File: src/rtl/dsi_pkg.sv
// Shared DSI lane definitions: clock-lane state encoding, default timing
// constants and output decode, reused by the clock- and data-lane controllers.
package dsi_pkg;

  typedef enum logic [3:0] {
    STOP,
    HS_RQST,
    BRIDGE,
    HS_ZERO,
    HS_PRE,
    ACTIVE,
    POST,
    TRAIL,
    EXIT
  } lane_state_e;

  localparam int unsigned T_LPX_DEF         = 4;
  localparam int unsigned T_CLK_PREPARE_DEF = 3;
  localparam int unsigned T_CLK_ZERO_DEF    = 16;
  localparam int unsigned T_CLK_PRE_DEF     = 2;
  localparam int unsigned T_CLK_POST_DEF    = 8;
  localparam int unsigned T_CLK_TRAIL_DEF   = 4;
  localparam int unsigned T_HS_EXIT_DEF     = 6;

  typedef struct packed {
    logic lp_p;
    logic lp_n;
    logic clk_hi_z;
    logic clk_enable;
    logic hs_ready;
  } lane_out_t;

  function automatic lane_out_t state_outputs(lane_state_e s);
    case (s)
      HS_RQST: return '{1'b0, 1'b1, 1'b1, 1'b0, 1'b0};
      BRIDGE:  return '{1'b0, 1'b0, 1'b1, 1'b0, 1'b0};
      HS_ZERO: return '{1'b0, 1'b0, 1'b0, 1'b0, 1'b0};
      HS_PRE:  return '{1'b0, 1'b0, 1'b0, 1'b1, 1'b0};
      ACTIVE:  return '{1'b0, 1'b0, 1'b0, 1'b1, 1'b1};
      POST:    return '{1'b0, 1'b0, 1'b0, 1'b1, 1'b0};
      TRAIL:   return '{1'b0, 1'b0, 1'b0, 1'b0, 1'b0};
      default: return '{1'b1, 1'b1, 1'b1, 1'b0, 1'b0};
    endcase
  endfunction

  // A zero-length phase still occupies one cycle, so 0 loads like 1.
  function automatic logic [7:0] cnt_load(int unsigned t);
    return (t == 0) ? 8'd0 : 8'(t - 1);
  endfunction

endpackage

File: src/rtl/clock_lane_ctrl.sv
// MIPI D-PHY clock-lane sequencer: walks LP-11 -> HS clocking -> LP-11 with
// all timed phases driven by one shared down-counter.
module clock_lane_ctrl
  import dsi_pkg::*;
#(
  parameter int unsigned T_LPX         = T_LPX_DEF,
  parameter int unsigned T_CLK_PREPARE = T_CLK_PREPARE_DEF,
  parameter int unsigned T_CLK_ZERO    = T_CLK_ZERO_DEF,
  parameter int unsigned T_CLK_PRE     = T_CLK_PRE_DEF,
  parameter int unsigned T_CLK_POST    = T_CLK_POST_DEF,
  parameter int unsigned T_CLK_TRAIL   = T_CLK_TRAIL_DEF,
  parameter int unsigned T_HS_EXIT     = T_HS_EXIT_DEF
) (
  input  logic byte_clk,
  input  logic byte_rst_n,
  input  logic hs_req,
  output logic hs_ready,
  output logic busy,
  output logic lp_p,
  output logic lp_n,
  output logic clk_enable,
  output logic clk_hi_z
);

  if (T_LPX > 255 || T_CLK_PREPARE > 255 || T_CLK_ZERO > 255 || T_CLK_PRE > 255 ||
      T_CLK_POST > 255 || T_CLK_TRAIL > 255 || T_HS_EXIT > 255) begin : g_bad_timing
    $error("clock_lane_ctrl: timing parameter exceeds 8-bit counter range");
  end

  lane_state_e state_q, state_d;
  logic [7:0]  cnt_q, cnt_d;
  lane_out_t   out_q, out_d;
  logic        busy_q, busy_d;

  always_comb begin
    state_d = state_q;
    cnt_d   = cnt_q;
    case (state_q)
      STOP: begin
        if (hs_req) begin
          state_d = HS_RQST;
          cnt_d   = cnt_load(T_LPX);
        end
      end
      ACTIVE: begin
        if (!hs_req) begin
          state_d = POST;
          cnt_d   = cnt_load(T_CLK_POST);
        end
      end
      default: begin
        // Timed phases ignore hs_req entirely; only the counter moves them on.
        if (cnt_q != 8'd0) begin
          cnt_d = cnt_q - 8'd1;
        end else begin
          case (state_q)
            HS_RQST: begin state_d = BRIDGE;  cnt_d = cnt_load(T_CLK_PREPARE); end
            BRIDGE:  begin state_d = HS_ZERO; cnt_d = cnt_load(T_CLK_ZERO);    end
            HS_ZERO: begin state_d = HS_PRE;  cnt_d = cnt_load(T_CLK_PRE);     end
            HS_PRE:  begin state_d = ACTIVE;  cnt_d = 8'd0;                    end
            POST:    begin state_d = TRAIL;   cnt_d = cnt_load(T_CLK_TRAIL);   end
            TRAIL:   begin state_d = EXIT;    cnt_d = cnt_load(T_HS_EXIT);     end
            EXIT:    begin state_d = STOP;    cnt_d = 8'd0;                    end
            default: begin state_d = STOP;    cnt_d = 8'd0;                    end
          endcase
        end
      end
    endcase
    out_d  = state_outputs(state_d);
    busy_d = (state_d != STOP);
  end

  // Outputs are decoded from the next state so they flip on the same edge as state_q.
  always_ff @(posedge byte_clk or negedge byte_rst_n) begin
    if (!byte_rst_n) begin
      state_q <= STOP;
      cnt_q   <= 8'd0;
      out_q   <= state_outputs(STOP);
      busy_q  <= 1'b0;
    end else begin
      state_q <= state_d;
      cnt_q   <= cnt_d;
      out_q   <= out_d;
      busy_q  <= busy_d;
    end
  end

  assign lp_p       = out_q.lp_p;
  assign lp_n       = out_q.lp_n;
  assign clk_hi_z   = out_q.clk_hi_z;
  assign clk_enable = out_q.clk_enable;
  assign hs_ready   = out_q.hs_ready;
  assign busy       = busy_q;

endmodule

File: config.mk
export PLATFORM = ihp-sg13g2
export DESIGN_NAME = clock_lane_ctrl
export DESIGN_NICKNAME = d
export VERILOG_FILES = /design/src/rtl/dsi_pkg.sv /design/src/rtl/clock_lane_ctrl.sv
export SDC_FILE = /design/constraint.sdc
export NUM_CORES = 1
export LEC_CHECK = 0
export BUFFER_PORTS_ARGS = -buffer_cell sg13g2_buf_4
export CORE_UTILIZATION = 50
export DETAILED_ROUTE_END_ITERATION = 10
export PLACE_DENSITY = 0.7
export SLEW_MARGIN = 5
export SYNTH_ARGS = -nofsm -noshare
export SYNTH_HDL_FRONTEND = slang
export SYNTH_SLANG_ARGS = --single-unit
File: constraint.sdc
create_clock -name byte_clk -period 1.2 [get_ports byte_clk]
set_input_delay 0 -clock byte_clk [delete_from_list [all_inputs] [get_ports byte_clk]]
set_output_delay 0 -clock byte_clk [all_outputs]
set_load 0.03 [all_outputs]
==> flow_summary_export.csv <==
group,metric,value,unit
worst_setup_path,critPathSlowestCell,"or4_1",
synthesis,syn-num-nets,132,
timing,fin_tns_setup,0,ps
synthesis,synth.top_cell.area_share,0.4455,
placed_design,place_inst,143,
worst_setup_path,start_kind,"flip-flop",
worst_setup_path,worstReg2RegEnd,"state_q[0]",
worst_setup_path,crit_required,1260,ps
clock_tree,cts_resized,0,
power,sequentialPowerShare,0.510,
placed_design,postPlaceCellArea,2112,um2
clock_tree,htreeDepth,2,
grt,antenna_found_initial,0,
worst_setup_path,critPathMaxStageDelay,310,ps
worst_setup_path,reg2reg_depth,4,
synthesis,synth.most_common_cell,"o21ai_1",
die,dieArea,9588,um2
detailed_routing,wl_per_cell,21.82,um
synthesis,synth_comb_area_leader,"simple AND/OR/NAND/NOR gates",
synthesis,synth-simple-area-share,0.2622,
synthesis,synthXorXnorAreaFrac,0.01467,
clock_tree,cts-buffers-inserted,5,
timing,report.final.slew_viol_count,0,
grt,grt_use_total,0.05640,
timing,clock_skew,7.962,ps
worst_setup_path,r2r-start,"cnt_q[1]",
die,io-pin-count,9,
timing,fmax,0.9162,GHz
power,intPower,1.445,mW
final_layout,nets,154,
die,start_util,0.5245,
synthesis,synthMuxAreaShare,0.01833,
synthesis,ys.warnings.count,1,
power,swShare,0.3356,
synthesis,ys_top_cells_by_area,"dfrbpq_1, o21ai_1, a21oi_1",
run_status,outcome,"complete, no violations",
clock_tree,cts_hold_buf,0,
detailed_routing,routed_wl,3295,um
clock_tree,cts_setup_buffers,0,
worst_setup_path,cp_data_arrival_time,1150,ps
grt,grt_pass1_vias,977,
placed_design,dp_hpwl,2502,um
power,power-per-cell-area,995.8,nW/um2
final_layout,layoutNonFillerInstCount,151,
worst_setup_path,endpoint,"state_q[0]",
min_path,min_path_type,"in -> reg",
clock_tree,clock_sinks,18,
clock_tree,clk_pin_slew,60,ps
synthesis,netlist_instances,129,
synthesis,avgSynthCellArea,15.35,um2
power,power,2.175,mW
clock_tree,clk_latency,190,ps
clock_tree,clock_path_buffers,2,
worst_setup_path,startpoint,"cnt_q[1]",
detailed_routing,antenna_left,0,
synthesis,synth_compound_area_frac,0.2016,
die,tap_cells,0,
grt,grt_pass1_wl,5716,um
detailed_routing,drt_first_pass_iters,4,
timing,setup_viol,0,
worst_setup_path,cp-end-kind,"flip-flop",
synthesis,synth-seq-area-share,0.4455,
clock_tree,root_buffer,"buf_2",
worst_setup_path,critical_path.top_delay_family,"simple AND/OR/NAND/NOR gates",
die,die_w,97.92,um
worst_setup_path,crit_buf_inv,0,
final_layout,diodes,0,
timing,period_share,0.9096,
power,p_leak,108.2,nW
detailed_routing,route.vias.total,1000,
final_layout,fin_util,0.5788,
placed_design,io_buffers,8,
worst_setup_path,r2r_slack,110,ps
synthesis,ys_seq_elements,18,
detailed_routing,drc,0,
worst_setup_path,cp_max_fo,7,
die,core-area,3774,um2
power,ir_worst_vdd,8.901,mV
final_layout,drive_gt1_frac,0.1325,
die,die_h,97.92,um
final_layout,fin_area,2185,um2
power,netSwitchingPower,730.1,uW
die,rows,16,
worst_setup_path,criticalPathCategory,"reg -> reg",
final_layout,fillers,219,
timing,drv_fanout,0,
timing,relSlewSlack,0.9038,
synthesis,yosysTopAreaCell,"dfrbpq_1",
timing,worst_pin_slew,241.3,ps
worst_setup_path,cp_cell_sequence,"or4_1 -> nor2_2 -> a221oi_1 -> o21ai_1",
synthesis,mappedNetlistArea,1980,um2
synthesis,yosysUniqueCellTypes,31,
clock_tree,cts_tree,"built",
power,p_comb_frac,0.388,
final_layout,area_growth,10.36,%
timing,period_minus_slack,1091,ps
synthesis,ys.flop_type,"dfrbpq_1",
detailed_routing,vias_per_cell,6.623,
power,clockPowerShare,0.101,
detailed_routing,drt_iter0_drc,88,
placed_design,gp_congestion,0.4619,
worst_setup_path,crit_cells,4,
timing,hold_viol,0,
grt,grt_max_degree,9,
flow_run,maxCapViolations,0,
grt,overflow,0,
synthesis,synthTopCellsByCount,"o21ai_1, dfrbpq_1, nor2_1",
timing,rsz0062_at_grt,"no",
[layout make-up]
class | count | area [um2] | share of cell area
flip-flops and latches | 18 | 881.8 | 0.4037
multi-input cells | 97 | 983.4 | 0.4502
clock buffers | 5 | 45.36 | 0.02076
repair buffers | 21 | 219.5 | 0.1005
clock inverters | 2 | 10.89 | 0.004983
inverters | 8 | 43.55 | 0.01993
[through the flow]
| stage | setup slack [ps] | hold slack (ps) |
|---|---|---|
| after floorplan | 242.4 | 97.01 |
| after global placement | 173.7 | 215.8 |
| after detailed placement | 143.1 | 215.5 |
| after CTS | 113.4 | 9.065 |
| after global routing | 25.21 | 53.57 |
| final | 108.5 | 69.16 |
[worst min-delay path by stage]
stage               start  cells past startpoint    endpoint  slack, ps
2_1_floorplan  byte_rst_n                      0        busy        100
3_3_place_gp   byte_rst_n                      1    cnt_q[2]        220
3_5_place_dp   byte_rst_n                      1    cnt_q[2]        220
4_1_cts        byte_rst_n                      1    cnt_q[2]          9
5_1_grt            hs_req                      3        busy         50
6_report           hs_req                      3  state_q[1]         70
[state kept, by name (all words and copies together) (netlist names)]
signal,cells
state_q,4
hs_ready,1
lp_n,1
cnt_q,8
clk_hi_z,1
busy,1
lp_p,1
clk_enable,1
[power by group through the flow]
stage / clock network (mW) / registers (mW) / logic, mW
floorplan: 0 / 1.09 / 0.643
global placement: 0 / 1.12 / 0.825
detailed placement: 0 / 1.12 / 0.824
CTS: 0.226 / 1.11 / 0.833
global route: 0.263 / 1.13 / 0.953
finish: 0.221 / 1.11 / 0.845
[kinds of logic (layout without fill, tap and decap cells)]
| family | after synthesis | after routing |
|---|---|---|
| XOR/XNOR | 2 | 2 |
| multiplexers | 2 | 2 |
| buffers and inverters | 14 | 36 |
| AO/OA/AOI/OAI | 40 | 40 |
| AND/OR/NAND/NOR | 53 | 53 |
| flip-flops | 18 | 18 |
[metal layers]
| layer | vias up | wire, um | share of wire | track usage |
|---|---|---|---|---|
| Metal4 | 3 | 215 | 0.065 | 0 |
| Metal5 | - | 10 | 0.0030 | 0 |
| Metal2 | 441 | 1530 | 0.46 | 0.1451 |
| Metal1 | 512 | - | - | - |
| Metal3 | 44 | 1538 | 0.47 | 0.08784 |
[placed cells by master, fill, tap and decap left out, types with 4 or more instances in the layout]
cell type  synthesis  layout
dfrbpq_1          18      18
or2_1              4       4
buf_1              2      12
o21ai_1           20      20
inv_1              8      10
nor3_1             7       7
nor2_1            12      12
buf_2              2       5
buf_4              1       8
a221oi_1           4       4
nand2_1            6       6
a21oi_1           11      11
[worst reg2reg max path: cells and delay by family (launching register included)]
| family | cells | stage delay, ps |
|---|---|---|
| AOI/OAI and AO/OA | 2 | 240 |
| DFF | 1 | 230 |
| and+or+nand+nor | 2 | 490 |
Power figures use the tool's default switching activity.
